### config.mk
export PLATFORM = asap7
export DESIGN_NAME = seq_param_alu
export DESIGN_NICKNAME = d
export VERILOG_FILES = /design/src/rtl/alu_pkg.sv /design/src/rtl/alu_shift_add_mul.sv /design/src/rtl/seq_param_alu.sv
export SDC_FILE = /design/constraint.sdc
export NUM_CORES = 1
export LEC_CHECK = 0
export BUFFER_PORTS_ARGS = -buffer_cell BUFx2_ASAP7_75t_R
export CORE_ASPECT_RATIO = 0.5
export CORE_MARGIN = 1
export CORE_UTILIZATION = 40
export CORNER = TC
export DETAILED_ROUTE_END_ITERATION = 8
export REMOVE_ABC_BUFFERS = 1
export SLEW_MARGIN = 20
export SYNTH_ARGS = -nofsm -noshare
export SYNTH_HDL_FRONTEND = slang
export SYNTH_HIERARCHICAL = 1
export SYNTH_MINIMUM_KEEP_SIZE = 0
export SYNTH_SLANG_ARGS = --single-unit
### constraint.sdc
# times in ps, capacitances in fF
create_clock -name Clk -period 1390 [get_ports Clk]
set_clock_uncertainty 5 [all_clocks]
set_input_delay 208.5 -clock Clk [delete_from_list [all_inputs] [get_ports Clk]]
set_output_delay 208.5 -clock Clk [all_outputs]
set_load 1 [all_outputs]
### src/rtl/alu_pkg.sv
// ---------------------------------------------------------------------------
// alu_pkg
// Shared types for the sequential parametrised ALU:
//   alu_op_e    - 4-bit opcode encoding (12..15 reserved)
//   FLAG_*      - bit positions of {Z,N,C,V} inside the 4-bit flag vector
//   alu_state_e - handshake FSM states
//   pack_flags  - builds the flag vector from individual flag bits
// ---------------------------------------------------------------------------
package alu_pkg;

  typedef enum logic [3:0] {
    OP_ZERO  = 4'd0,
    OP_ADD   = 4'd1,
    OP_SUB   = 4'd2,
    OP_PASSA = 4'd3,
    OP_XOR   = 4'd4,
    OP_OR    = 4'd5,
    OP_AND   = 4'd6,
    OP_INC   = 4'd7,
    OP_MUL   = 4'd8,
    OP_SHL   = 4'd9,
    OP_SHR   = 4'd10,
    OP_SAR   = 4'd11,
    OP_RSV12 = 4'd12,
    OP_RSV13 = 4'd13,
    OP_RSV14 = 4'd14,
    OP_RSV15 = 4'd15
  } alu_op_e;

  localparam int FLAG_Z = 3;
  localparam int FLAG_N = 2;
  localparam int FLAG_C = 1;
  localparam int FLAG_V = 0;

  typedef enum logic [1:0] {
    ST_IDLE = 2'd0,
    ST_BUSY = 2'd1,
    ST_HOLD = 2'd2
  } alu_state_e;

  // Place individual flag bits at their architectural positions.
  function automatic logic [3:0] pack_flags(input logic z, input logic n,
                                            input logic c, input logic v);
    logic [3:0] f;
    f         = 4'b0000;
    f[FLAG_Z] = z;
    f[FLAG_N] = n;
    f[FLAG_C] = c;
    f[FLAG_V] = v;
    return f;
  endfunction

endpackage

### src/rtl/alu_shift_add_mul.sv
// ---------------------------------------------------------------------------
// alu_shift_add_mul
// Iterative unsigned shift-add multiplier. One partial product is folded in
// per clock; the first one is folded in on the Start edge itself, so the full
// 2*WIDTH product is registered WIDTH edges after Start (including the Start
// edge) and o_done pulses for one cycle right after that.
// Ports:
//   i_clk      clock, rising edge
//   i_reset    synchronous active-high reset; abandons a multiply in flight
//   i_start    one-cycle pulse: capture i_a/i_b and begin
//   i_a, i_b   WIDTH-bit unsigned operands
//   o_product  2*WIDTH-bit product, valid while o_done is high and after
//   o_done     one-cycle pulse when o_product is complete
// ---------------------------------------------------------------------------
module alu_shift_add_mul
  import alu_pkg::*;
#(
  parameter int WIDTH = 16
) (
  input  logic                 i_clk,
  input  logic                 i_reset,
  input  logic                 i_start,
  input  logic [WIDTH-1:0]     i_a,
  input  logic [WIDTH-1:0]     i_b,
  output logic [2*WIDTH-1:0]   o_product,
  output logic                 o_done
);

  localparam int CNT_W = $clog2(WIDTH) + 1;

  logic [2*WIDTH-1:0] r_mcand;
  logic [WIDTH-1:0]   r_mplier;
  logic [2*WIDTH-1:0] r_prod;
  logic [CNT_W-1:0]   r_cnt;
  logic               r_busy;
  logic               r_done;
  logic [2*WIDTH-1:0] w_addend;

  // Partial product selected by the current multiplier LSB.
  assign w_addend = r_mplier[0] ? r_mcand : {(2*WIDTH){1'b0}};

  // Load on start (with first partial product), then iterate WIDTH-1 times.
  always_ff @(posedge i_clk) begin
    if (i_reset) begin
      r_mcand  <= {(2*WIDTH){1'b0}};
      r_mplier <= {WIDTH{1'b0}};
      r_prod   <= {(2*WIDTH){1'b0}};
      r_cnt    <= {CNT_W{1'b0}};
      r_busy   <= 1'b0;
      r_done   <= 1'b0;
    end else if (i_start) begin
      r_mcand  <= {{(WIDTH-1){1'b0}}, i_a, 1'b0};
      r_mplier <= {1'b0, i_b[WIDTH-1:1]};
      r_prod   <= i_b[0] ? {{WIDTH{1'b0}}, i_a} : {(2*WIDTH){1'b0}};
      r_cnt    <= CNT_W'(WIDTH - 1);
      r_busy   <= 1'b1;
      r_done   <= 1'b0;
    end else if (r_busy) begin
      r_prod   <= r_prod + w_addend;
      r_mcand  <= {r_mcand[2*WIDTH-2:0], 1'b0};
      r_mplier <= {1'b0, r_mplier[WIDTH-1:1]};
      r_cnt    <= r_cnt - CNT_W'(1);
      if (r_cnt == CNT_W'(1)) begin
        r_busy <= 1'b0;
        r_done <= 1'b1;
      end else begin
        r_done <= 1'b0;
      end
    end else begin
      r_done <= 1'b0;
    end
  end

  assign o_product = r_prod;
  assign o_done    = r_done;

endmodule

### src/rtl/seq_param_alu.sv
// ---------------------------------------------------------------------------
// seq_param_alu
// Registered WIDTH-bit ALU with valid/ready handshake on input and output.
// Single-cycle ops produce their result on the accept edge (latency 1); MUL
// runs through an iterative multiplier (latency WIDTH+1). The result stays
// in HOLD until the consumer takes it; a new op may be accepted in the same
// cycle the old result is taken, giving one result per clock.
// Ports:
//   Clk       clock, rising edge
//   Reset     synchronous active-high reset
//   InValid   Sel/A/B valid this cycle
//   InReady   block accepts an op this cycle
//   Sel       opcode (see alu_op_e); 12..15 reserved
//   A, B      operands; B is the shift amount for shifts
//   Q         registered result
//   Flags     registered {Z,N,C,V}
//   Illegal   result came from a reserved opcode
//   OutValid  Q/Flags/Illegal valid
//   OutReady  consumer takes the result this cycle
// ---------------------------------------------------------------------------
module seq_param_alu
  import alu_pkg::*;
#(
  parameter int WIDTH = 16,
  parameter int OP_W  = 4
) (
  input  logic             Clk,
  input  logic             Reset,
  input  logic             InValid,
  output logic             InReady,
  input  logic [OP_W-1:0]  Sel,
  input  logic [WIDTH-1:0] A,
  input  logic [WIDTH-1:0] B,
  output logic [WIDTH-1:0] Q,
  output logic [3:0]       Flags,
  output logic             Illegal,
  output logic             OutValid,
  input  logic             OutReady
);

  localparam logic [WIDTH-1:0] WIDTH_V = WIDTH'(WIDTH);
  localparam logic [WIDTH-1:0] ZERO_W  = {WIDTH{1'b0}};
  localparam logic [WIDTH-1:0] ONE_W   = {{(WIDTH-1){1'b0}}, 1'b1};

  alu_state_e         r_state;
  logic [WIDTH-1:0]   r_q;
  logic [3:0]         r_flags;
  logic               r_illegal;
  logic               r_out_valid;

  alu_op_e            w_op;
  logic               w_in_ready;
  logic               w_accept;
  logic               w_mul_start;
  logic [2*WIDTH-1:0] w_product;
  logic               w_mul_done;
  logic [WIDTH-1:0]   w_mul_q;
  logic               w_mul_cv;
  logic [3:0]         w_mul_flags;

  logic [WIDTH-1:0]   w_add_b;
  logic [WIDTH:0]     w_sum_ext;
  logic [WIDTH-1:0]   w_diff;
  logic               w_sh_big;
  logic [WIDTH:0]     w_shl_ext;
  logic [WIDTH:0]     w_shr_ext;
  logic [WIDTH:0]     w_sar_ext;

  logic [WIDTH-1:0]   w_res_q;
  logic               w_res_c;
  logic               w_res_v;
  logic               w_res_ill;
  logic [3:0]         w_res_flags;

  assign w_op        = alu_op_e'(Sel[3:0]);
  // Ready when empty, or when the held result leaves this very cycle.
  assign w_in_ready  = (r_state == ST_IDLE) | ((r_state == ST_HOLD) & OutReady);
  assign w_accept    = InValid & w_in_ready;
  assign w_mul_start = w_accept & (w_op == OP_MUL);

  alu_shift_add_mul #(
    .WIDTH (WIDTH)
  ) u_mul (
    .i_clk     (Clk),
    .i_reset   (Reset),
    .i_start   (w_mul_start),
    .i_a       (A),
    .i_b       (B),
    .o_product (w_product),
    .o_done    (w_mul_done)
  );

  assign w_mul_q     = w_product[WIDTH-1:0];
  assign w_mul_cv    = |w_product[2*WIDTH-1:WIDTH];
  assign w_mul_flags = pack_flags(w_mul_q == ZERO_W, w_mul_q[WIDTH-1], w_mul_cv, w_mul_cv);

  // INC reuses the adder with a constant second operand.
  assign w_add_b   = (w_op == OP_INC) ? ONE_W : B;
  assign w_sum_ext = {1'b0, A} + {1'b0, w_add_b};
  assign w_diff    = A - B;

  // One spare bit on the shift-out side catches the last bit shifted out.
  assign w_sh_big  = (B >= WIDTH_V);
  assign w_shl_ext = {1'b0, A} << B;
  assign w_shr_ext = {A, 1'b0} >> B;
  assign w_sar_ext = $signed({A, 1'b0}) >>> B;

  // Single-cycle result and C/V selection by opcode.
  always_comb begin
    w_res_q   = ZERO_W;
    w_res_c   = 1'b0;
    w_res_v   = 1'b0;
    w_res_ill = 1'b0;
    case (w_op)
      OP_ZERO: begin
        w_res_q = ZERO_W;
      end
      OP_ADD, OP_INC: begin
        w_res_q = w_sum_ext[WIDTH-1:0];
        w_res_c = w_sum_ext[WIDTH];
        w_res_v = (A[WIDTH-1] == w_add_b[WIDTH-1]) &
                  (w_sum_ext[WIDTH-1] != A[WIDTH-1]);
      end
      OP_SUB: begin
        w_res_q = w_diff;
        w_res_c = (A < B);
        w_res_v = (A[WIDTH-1] != B[WIDTH-1]) & (w_diff[WIDTH-1] != A[WIDTH-1]);
      end
      OP_PASSA: begin
        w_res_q = A;
      end
      OP_XOR: begin
        w_res_q = A ^ B;
      end
      OP_OR: begin
        w_res_q = A | B;
      end
      OP_AND: begin
        w_res_q = A & B;
      end
      OP_MUL: begin
        // Result arrives from the multiplier while BUSY.
        w_res_q = ZERO_W;
      end
      OP_SHL: begin
        if (w_sh_big) begin
          w_res_q = ZERO_W;
          w_res_c = 1'b0;
        end else begin
          w_res_q = w_shl_ext[WIDTH-1:0];
          w_res_c = w_shl_ext[WIDTH];
        end
      end
      OP_SHR: begin
        if (w_sh_big) begin
          w_res_q = ZERO_W;
          w_res_c = 1'b0;
        end else begin
          w_res_q = w_shr_ext[WIDTH:1];
          w_res_c = w_shr_ext[0];
        end
      end
      OP_SAR: begin
        if (w_sh_big) begin
          w_res_q = {WIDTH{A[WIDTH-1]}};
          w_res_c = 1'b0;
        end else begin
          w_res_q = w_sar_ext[WIDTH:1];
          w_res_c = w_sar_ext[0];
        end
      end
      default: begin
        w_res_q   = ZERO_W;
        w_res_ill = 1'b1;
      end
    endcase
  end

  assign w_res_flags = pack_flags(w_res_q == ZERO_W, w_res_q[WIDTH-1], w_res_c, w_res_v);

  // Handshake FSM and output registers.
  always_ff @(posedge Clk) begin
    if (Reset) begin
      r_state     <= ST_IDLE;
      r_q         <= ZERO_W;
      r_flags     <= 4'b0000;
      r_illegal   <= 1'b0;
      r_out_valid <= 1'b0;
    end else begin
      case (r_state)
        ST_IDLE, ST_HOLD: begin
          if (w_accept) begin
            if (w_op == OP_MUL) begin
              r_state     <= ST_BUSY;
              r_out_valid <= 1'b0;
            end else begin
              r_q         <= w_res_q;
              r_flags     <= w_res_flags;
              r_illegal   <= w_res_ill;
              r_out_valid <= 1'b1;
              r_state     <= ST_HOLD;
            end
          end else if ((r_state == ST_HOLD) && OutReady) begin
            r_out_valid <= 1'b0;
            r_state     <= ST_IDLE;
          end else begin
            r_out_valid <= r_out_valid;
          end
        end
        ST_BUSY: begin
          if (w_mul_done) begin
            r_q         <= w_mul_q;
            r_flags     <= w_mul_flags;
            r_illegal   <= 1'b0;
            r_out_valid <= 1'b1;
            r_state     <= ST_HOLD;
          end else begin
            r_out_valid <= 1'b0;
          end
        end
        default: begin
          r_state     <= ST_IDLE;
          r_out_valid <= 1'b0;
        end
      endcase
    end
  end

  assign InReady  = w_in_ready;
  assign Q        = r_q;
  assign Flags    = r_flags;
  assign Illegal  = r_illegal;
  assign OutValid = r_out_valid;

endmodule

==> flow_summary.json, run 1 <==
{
  "dieArea_um2": 622.4,
  "endpoint_kind": "flip-flop",
  "rsz0062_at_grt": "no",
  "critPathMaxFanout": 45,
  "final_antenna_net_count": 0,
  "startpoint_type": "primary input",
  "dieHeight_um": 18.15,
  "hp-class": "flip-flop to flip-flop",
  "fin_crit_sh": 0.5421,
  "synthCells": 1888,
  "route.m3.wl_um": 2949,
  "finalCriticalPeriod_ps": 753.5,
  "status": "finished, final reports clean",
  "dr_wl_m4_um": 659,
  "drtIter0Drc": 413,
  "crit_top_cell": "OA211x2",
  "power_leakage_nw": 192.5,
  "crit_path_max_incr_delay_ps": 110,
  "yosys_warnings": 33,
  "dpl.hpwl_um": 4380,
  "cts_tree": "done",
  "hold_violations": 0,
  "whs_ps": 66.63,
  "cts_hold_buf": 0,
  "n_antenna_cell": 0,
  "synthTopCellsByArea": "DFFHQNx1 (15%), OA211x2 (7.6%), NAND2x1 (6.6%), XNOR2x2 (6.5%), AND2x2 (5.8%)",
  "rows": 59,
  "route.detailed.drc": 0,
  "crit_slowest_cell": "INVx1",
  "wl_um": 6027,
  "yosysSeqAreaShare": 0.1510,
  "nets": 1853,
  "post_dp_cell_area_um2": 205.8,
  "avgRoutedWirePerCell_um": 3.072,
  "die_w_um": 34.30,
  "post_cts.repair.setup_buffers": 0,
  "drive_above_1_share": 0.3942,
  "setup_viol": 0,
  "fmax_ghz": 1.327,
  "syn_avg_cell_area_um2": 0.1105,
  "vias": 17930,
  "area_growth_pct": -0.1050,
  "finalPower_uw": 261.7,
  "synth_top_area_frac": 0.1510,
  "dr.max_layer_used": "M7",
  "setup_tns_ps": 0,
  "yosys.area.top_type": "DFFHQNx1",
  "slew_viol_final": 0,
  "clock_latency_ps": 59,
  "synthArstFlopShare": 0,
  "wl_m2_um": 2233,
  "n_fill_cell": 2693,
  "clockBufferDepth": 2,
  "ir_worst_vdd_mv": 0.5657,
  "synth_comb_area_leader": "compound AO/OA/AOI/OAI gates",
  "yosys.area_share.xor_xnor": 0.07611,
  "synth-compound-area-share": 0.3293,
  "synth_area_um2": 208.6,
  "synth_cell_type_count": 48,
  "power_density_nw_per_um2": 1256,
  "first_pass_iters": 4,
  "yosysMostFrequentCell": "NAND2x1",
  "grt_max_degree": 55,
  "final_area_um2": 208.4,
  "cts_sinks": 108,
  "synth-seq-cells": 108,
  "cp.arrival_ps": 800,
  "cts.repair.resized": 0,
  "io-pin-count": 63,
  "grt_pass1_wl_um": 8819,
  "routabilityCongestion": 0.6516,
  "portBuffers": 62,
  "htree_levels": 3,
  "path_clk_slew_ps": 22,
  "ys.flop_type": "DFFHQNx1",
  "maxCapViolCount": 0,
  "crit_type": "primary input to flip-flop",
  "grt.overflow.total": 0,
  "cts_buffers": 9,
  "synth_simple_gate_area_share": 0.3201,
  "crit_chain": "BUFx2, BUFx3, INVx1, OA211x2, AO21x1, OA21x2, OA33x2, AO32x1, OA211x2, OA211x2, AND5x1, AND5x1, AO32x2",
  "grt_pass1_vias": 15320,
  "max_slew.worst_pin.slew_ps": 210.2,
  "initial_utilization": 0.4062,
  "coreArea_um2": 513.6,
  "grt_usage": 0.1123,
  "synth_commonest_cells": "NAND2x1 (158), INVx1 (156), BUFx2 (151), AND2x2 (139), OA211x2 (136)",
  "slew_headroom": 0.3433,
  "crit_required_ps": 1436,
  "avgViaCountPerCell": 9.140,
  "clockRootBuffer": "BUFx8",
  "synth_adder_area_share": 0.02935
}
-- registers in the layout, summed over array words and instances (netlist names), 2 cells and up --
name and cells:
u_mul/o_product 32, u_mul/r_mcand 31, Q 15, u_mul/r_mplier 15, u_mul/r_cnt 5, Flags 4, r_state 2
-- critical path: cells and delay by family --
family                 cells  cell delay, ps
AO/OA/AOI/OAI              8             337
buffers and inverters      3             179
AND/OR/NAND/NOR            2              52
-- placed cells by master (no fill, tap or decap), types with 63 or more instances in the layout --
cell	Yosys	final
AND2x2	139	139
AO21x1	135	135
BUFx2	151	63
DFFHQNx1	108	106
INVx1	156	155
NAND2x1	158	158
NOR2x1	88	88
OA211x2	136	136
OA21x2	115	115
OR3x1	115	115
XNOR2x2	84	84
-- layer usage --
layer  global-route usage  vias to the layer above
M7               0.001293                        -
M4                0.02644                      137
M6                      0                        4
M2                 0.2581                     9916
M5                0.02284                        4
M1                      -                     6581
M3                 0.2347                     1291
-- cells by family after synthesis --
family,after synthesis
AND/OR/NAND/NOR,722
flip-flops,108
buffers and inverters,323
adder cells (fa/ha/maj),45
XOR/XNOR,99
AO/OA/AOI/OAI,591
-- through the flow --
| step | std cells | utilization | setup slack (ps) |
|---|---|---|---|
| 6_report | 1962 | 0.4058 | 636.5 |
| 5_1_grt | 1962 | 0.4058 | 632.1 |
| 4_1_cts | 1960 | 0.4052 | 617.7 |
| 3_5_place_dp | 1945 | 0.4008 | 550.1 |
| 3_3_place_gp | 1945 | 0.4008 | 551.9 |
| 2_1_floorplan | 1723 | - | 626.5 |
-- worst paths after layout --
kind	depth (start not counted)	slack, ps	from	endpoint
max	13	637	B[1]	Flags[3]$_SDFFE_PP0P_
min	2	67	Flags[1]$_SDFFE_PP0P_	Flags[1]$_SDFFE_PP0P_
max reg2reg	11	848	u_mul/r_mplier[0]$_SDFFE_PP0P_	u_mul/o_product[26]$_SDFFE_PP0P_
min reg2reg	2	67	Flags[1]$_SDFFE_PP0P_	Flags[1]$_SDFFE_PP0P_
-- layout make-up --
| cell class | instances | area (um^2) | share of cell area |
|---|---|---|---|
| inverters | 158 | 6.955 | 0.03337 |
| clock buffers | 11 | 1.852 | 0.008885 |
| clock inverters | 4 | 0.4082 | 0.001959 |
| repair buffers | 76 | 5.861 | 0.02813 |
| flip-flops and latches | 108 | 31.52 | 0.1513 |
| multi-input cells | 1457 | 157.5 | 0.7557 |
| well taps | 148 | 4.316 | 0.02071 |
-- report_power, final --
| part | internal, mW | leakage [nW] | total [mW] | switching [mW] |
|---|---|---|---|---|
| clock | 0.0277 | 3.04 | 0.0619 | 0.0342 |
| combinational | 0.0455 | 166 | 0.0995 | 0.0538 |
| sequential | 0.0963 | 23.9 | 0.100 | 0.00395 |
| total | 0.170 | 193 | 0.262 | 0.0920 |
No activity file was read; power rests on OpenSTA's default activity.
==> inputs of run 2 (changes only) <==
--- a/config.mk
+++ b/config.mk
@@ -5,6 +5,7 @@
 export SDC_FILE = /design/constraint.sdc
 export NUM_CORES = 1
 export LEC_CHECK = 0
+export ABC_AREA = 1
 export BUFFER_PORTS_ARGS = -buffer_cell BUFx2_ASAP7_75t_R
 export CORE_ASPECT_RATIO = 0.5
 export CORE_MARGIN = 1
==> constraint.sdc (replaced) <==
# times in ps, capacitances in fF
create_clock -name Clk -period 650 [get_ports Clk]
set_clock_uncertainty 5 [all_clocks]
set_input_delay 97.5 -clock Clk [delete_from_list [all_inputs] [get_ports Clk]]
set_output_delay 97.5 -clock Clk [all_outputs]
set_load 1 [all_outputs]
==> flow_summary.json, run 2 <==
{
  "status": "finished, final reports clean",
  "synth_top_area_frac": 0.1374,
  "finalPower_uw": 575.3,
  "yosys.area_share.xor_xnor": 0.05129,
  "slew_headroom": 0.3501,
  "ir_worst_vdd_mv": 1.210,
  "synth_adder_area_share": 0.004963,
  "routabilityCongestion": 0.6530,
  "setup_viol": 0,
  "cts_sinks": 108,
  "yosys_warnings": 33,
  "crit_chain": "BUFx2, NOR2x2, NAND3x2, NOR2x2, BUFx3, NAND2x1, NAND2x1, NAND2x1, NOR2x1, NOR2x1, NAND2x1, AOI21x1, OAI21x1, NOR3x1, NAND2x1, NOR2x1, NAND3x1, AOI21x1",
  "grt.overflow.total": 0,
  "synth_commonest_cells": "INVx1 (276), NAND2x1 (232), AOI21x1 (228), NOR2x1 (212), OAI21x1 (194)",
  "finalCriticalPeriod_ps": 495.8,
  "synth-seq-cells": 108,
  "clock_latency_ps": 60,
  "clockBufferDepth": 2,
  "m2_usage": 0.2636,
  "max_slew.worst_pin.slew_ps": 208.0,
  "post_cts.repair.setup_buffers": 0,
  "wl_um": 6296,
  "hold_violations": 0,
  "htree_levels": 3,
  "critPathMaxFanout": 25,
  "path_clk_slew_ps": 22,
  "crit_slowest_cell": "BUFx3",
  "synth_area_um2": 229.1,
  "post_dp_cell_area_um2": 230.7,
  "cp.arrival_ps": 536,
  "slew_viol_final": 0,
  "post-route-util": 0.4132,
  "synthArstFlopShare": 0,
  "portBuffers": 62,
  "setup_tns_ps": 0,
  "grt_max_degree": 56,
  "m3_usage": 0.2332,
  "yosysMostFrequentCell": "INVx1",
  "nets": 2153,
  "synth_cell_type_count": 43,
  "initial_utilization": 0.4049,
  "maxCapViolCount": 0,
  "grt_pass1_wl_um": 9350,
  "place_ws_ps": 92.24,
  "largest_reg_flops": 32,
  "worst_path_dominant_cell_family": "simple AND/OR/NAND/NOR gates",
  "startpoint_type": "primary input",
  "die_w_um": 35.85,
  "vias": 18230,
  "grt_usage": 0.1107,
  "cts.repair.resized": 0,
  "setup_slack_ps": 154.2,
  "final_antenna_net_count": 0,
  "n_antenna_cell": 0,
  "ys.flop_type": "DFFHQNx1",
  "syn_avg_cell_area_um2": 0.1081,
  "crit_type": "primary input to flip-flop",
  "io-pin-count": 63,
  "route.detailed.drc": 0,
  "crit_buf_inv": 2,
  "drive_above_1_share": 0.2402,
  "synth-compound-area-share": 0.3609,
  "yosysSeqAreaShare": 0.1374,
  "fmax_ghz": 2.017,
  "synthCells": 2120,
  "crit_required_ps": 690,
  "power_leakage_nw": 208.5,
  "cts_buffers": 9,
  "dieArea_um2": 678.4,
  "fin_crit_sh": 0.7628,
  "synthTopCellsByArea": "DFFHQNx1 (14%), AOI21x1 (12%), OAI21x1 (9.9%), NAND2x1 (8.9%), NOR2x1 (8.1%)",
  "rows": 62,
  "hp-class": "flip-flop to flip-flop",
  "rsz0062_at_grt": "no",
  "final_area_um2": 233.8,
  "synth_simple_gate_area_share": 0.3460,
  "avgViaCountPerCell": 8.028,
  "layout_common_cells": "INVx1 (274), NAND2x1 (232), AOI21x1 (228)",
  "dpl.hpwl_um": 5058,
  "dieHeight_um": 18.92,
  "top_usage_layer": "M2",
  "grt_pass1_vias": 16160,
  "clockRootBuffer": "BUFx8",
  "cts_tree": "done",
  "power_density_nw_per_um2": 2460,
  "crit_path_max_incr_delay_ps": 56,
  "endpoint_kind": "flip-flop",
  "area_growth_pct": 2.042,
  "yosys.area.top_type": "DFFHQNx1",
  "avgRoutedWirePerCell_um": 2.772,
  "coreArea_um2": 565.9,
  "cts_hold_buf": 0,
  "first_pass_iters": 4,
  "drtIter0Drc": 334,
  "crit_top_cell": "NAND2x1",
  "grtUsagem4": 0.02020,
  "synth_comb_area_leader": "compound AO/OA/AOI/OAI gates",
  "mostFrequentLayoutCell": "INVx1"
}
==> run 2: layer usage <==
metal,vias to the layer above,part of all wire,wire length (um)
M1,6978,-,-
M2,10160,0.39,2451
M3,979,0.50,3163
M4,113,0.090,567
M5,0,0.018,114
M6,0,0,0
M7,-,0,0
==> run 2: through the flow <==
step | instances | hold WS [ps]
floorplan | 2012 | 46.37
global placement | 2255 | 48.25
detailed placement | 2255 | 49.36
CTS | 2271 | 49.43
global route | 2271 | 50.84
finish | 2271 | 49.11
==> run 2: worst register-to-register path, stage delays in order, from the launching register on <==
cell and delay [ps]:
DFFHQNx1 67, INVx1 25, NOR2x1 69, NAND2x1 23
NAND2x1 87, INVx1 114, AO21x1 53, AOI21x1 14
==> run 2: path summary, 6_finish.rpt <==
path,start,endpoint,slack [ps],cells after the start
min reg2reg,Illegal$_SDFFE_PP0P_,Illegal$_SDFFE_PP0P_,49,1
max,B[9],Flags[3]$_SDFFE_PP0P_,154,18
min,Illegal$_SDFFE_PP0P_,Illegal$_SDFFE_PP0P_,49,1
max reg2reg,r_state[1]$_SDFFE_PP0P_,Flags[3]$_SDFFE_PP0P_,183,7
==> run 2: power breakdown <==
group	internal, mW	switching (mW)	leakage, nW
combinational	0.0725	0.127	180
sequential	0.204	0.00338	23.8
clock	0.0890	0.0799	4.53
==> run 2: kinds of logic after synthesis <==
| family | count (synthesis) |
|---|---|
| AND/OR/NAND/NOR | 787 |
| adder cells (fa/ha/maj) | 7 |
| buffers and inverters | 399 |
| AO/OA/AOI/OAI | 746 |
| flip-flops | 108 |
| XOR/XNOR | 73 |
==> run 2: cell type report <==
class                      instances  area (um^2)
clock buffer                      12        2.654
clock inverter                     4       0.4811
fill                            2952        332.1
inverter                         291        12.99
multi-input combinational       1613        174.9
sequential                       108        31.51
tap                              156        4.549
timing repair buffer              87        6.765
==> inputs of run 3 (changes only) <==
==> constraint.sdc (replaced) <==
# times in ps, capacitances in fF
create_clock -name Clk -period 470 [get_ports Clk]
set_clock_uncertainty 5 [all_clocks]
set_input_delay 70.5 -clock Clk [delete_from_list [all_inputs] [get_ports Clk]]
set_output_delay 70.5 -clock Clk [all_outputs]
set_load 1 [all_outputs]
==> flow_summary.json, run 3 (synthesis gave the netlist of run 2 again) <==
{
  "maxCapViolCount": 0,
  "clockRootBuffer": "BUFx8",
  "portBuffers": 62,
  "avgViaCountPerCell": 7.881,
  "setup_viol": 0,
  "critPathMaxFanout": 16,
  "vias": 18610,
  "power_leakage_nw": 222.6,
  "whs_ps": 19.35,
  "layout_common_cells": "INVx1 (274), NAND2x1 (232), AOI21x1 (228)",
  "final_area_um2": 242.7,
  "fmax_ghz": 2.242,
  "status": "finished, final reports clean",
  "largest_reg_flops": 32,
  "setup_tns_ps": 0,
  "route.detailed.drc": 0,
  "slew_headroom": 0.4885,
  "area_growth_pct": 5.930,
  "max_slew.worst_pin.slew_ps": 163.7,
  "cts_buffers": 9,
  "cts.repair.resized": 0,
  "slew_viol_final": 0,
  "dieArea_um2": 678.4,
  "initial_utilization": 0.4049,
  "rows": 62,
  "crit_required_ps": 510,
  "routabilityCongestion": 0.6440,
  "clockBufferDepth": 2,
  "ir_worst_vdd_mv": 1.762,
  "drive_above_1_share": 0.2715,
  "avgRoutedWirePerCell_um": 2.635,
  "final_antenna_net_count": 0,
  "htree_levels": 3,
  "grt.overflow.total": 0,
  "nets": 2244,
  "dpl.hpwl_um": 5202,
  "io-pin-count": 63,
  "cts_sinks": 108,
  "grt_pass1_wl_um": 9370,
  "post_cts.repair.setup_buffers": 0,
  "n_antenna_cell": 0,
  "mostFrequentLayoutCell": "INVx1",
  "clock_latency_ps": 59,
  "dieHeight_um": 18.92,
  "endpoint_kind": "flip-flop",
  "first_pass_iters": 4,
  "fin_crit_sh": 0.9490,
  "post_dp_cell_area_um2": 239.6,
  "startpoint_type": "primary input",
  "path_clk_slew_ps": 23,
  "cp.arrival_ps": 486,
  "finalCriticalPeriod_ps": 446.0,
  "grt_max_degree": 56,
  "power_density_nw_per_um2": 3239,
  "coreArea_um2": 565.9,
  "cts_hold_buf": 0,
  "finalPower_uw": 786.2,
  "rsz0062_at_grt": "no",
  "grt_usage": 0.1098,
  "wl_um": 6225,
  "hp-class": "primary input to flip-flop",
  "cts_tree": "done",
  "die_w_um": 35.85,
  "grt_pass1_vias": 16490,
  "crit_type": "primary input to flip-flop",
  "hold_violations": 0,
  "drtIter0Drc": 296
}
run 3: changes by cell type in the layout (fill, tap and decap cells not counted), sizes merged:
cell,change
BUF,+90
CKINVDC,+2
INV,-1
run 3: layer usage:
layer	wire, um	GRT usage	vias up
M1	-	-	7157
M2	2527	0.2725	10390
M3	3108	0.2303	955
M4	466	0.009533	108
M5	122	0.01578	0
M6	0	0	0
M7	0	0	-
run 3: power breakdown:
group          internal, mW  switching [mW]  leakage [nW]  total, mW
combinational         0.113           0.177           195      0.290
clock                0.0986           0.111          3.75      0.210
sequential            0.281         0.00477          23.8      0.286
run 3: path summary, 6_finish.rpt:
path                                        from                          endpoint  slack (ps)  cells past startpoint
hold reg to reg             Illegal$_SDFFE_PP0P_              Illegal$_SDFFE_PP0P_          49                      1
setup reg to reg  u_mul/r_mplier[0]$_SDFFE_PP0P_  u_mul/o_product[23]$_SDFFE_PP0P_          60                     12
hold / removal                             Reset       u_mul/r_cnt[3]$_SDFFE_PP0P_          19                      2
setup / recovery                            B[0]             Flags[3]$_SDFFE_PP0P_          24                     17
run 3: stage by stage:
step	utilization	instances	setup WS (ps)
4_1_cts	0.4289	2362	39.82
2_1_floorplan	-	2012	-154.8
5_1_grt	0.4289	2362	20.75
6_report	0.4289	2362	23.95
3_3_place_gp	0.4235	2346	-25.78
3_5_place_dp	0.4235	2346	-28.24
run 3: final cells by class:
cell class              instances  area, um^2
repair buffers                178       15.72
clock inverters                 5      0.9623
fillers                      3070       323.2
inverters                     291       12.99
clock buffers                  11       2.129
multi-input cells            1613       174.9
well taps                     156       4.549
flip-flops and latches        108       31.51
run 3: critical path: stages:
cell     delay [ps]
BUFx2            19
INVx2            14
BUFx3            40
NAND3x2          64
NOR2x1           61
NOR2x1           30
NOR2x1           20
AO21x1           27
AOI21x1          14
NAND2x1          12
NOR2x1           16
NAND2x1          14
NOR2x1           13
NAND2x1          10
NOR2x1           14
NAND3x1          11
AOI21x1          15
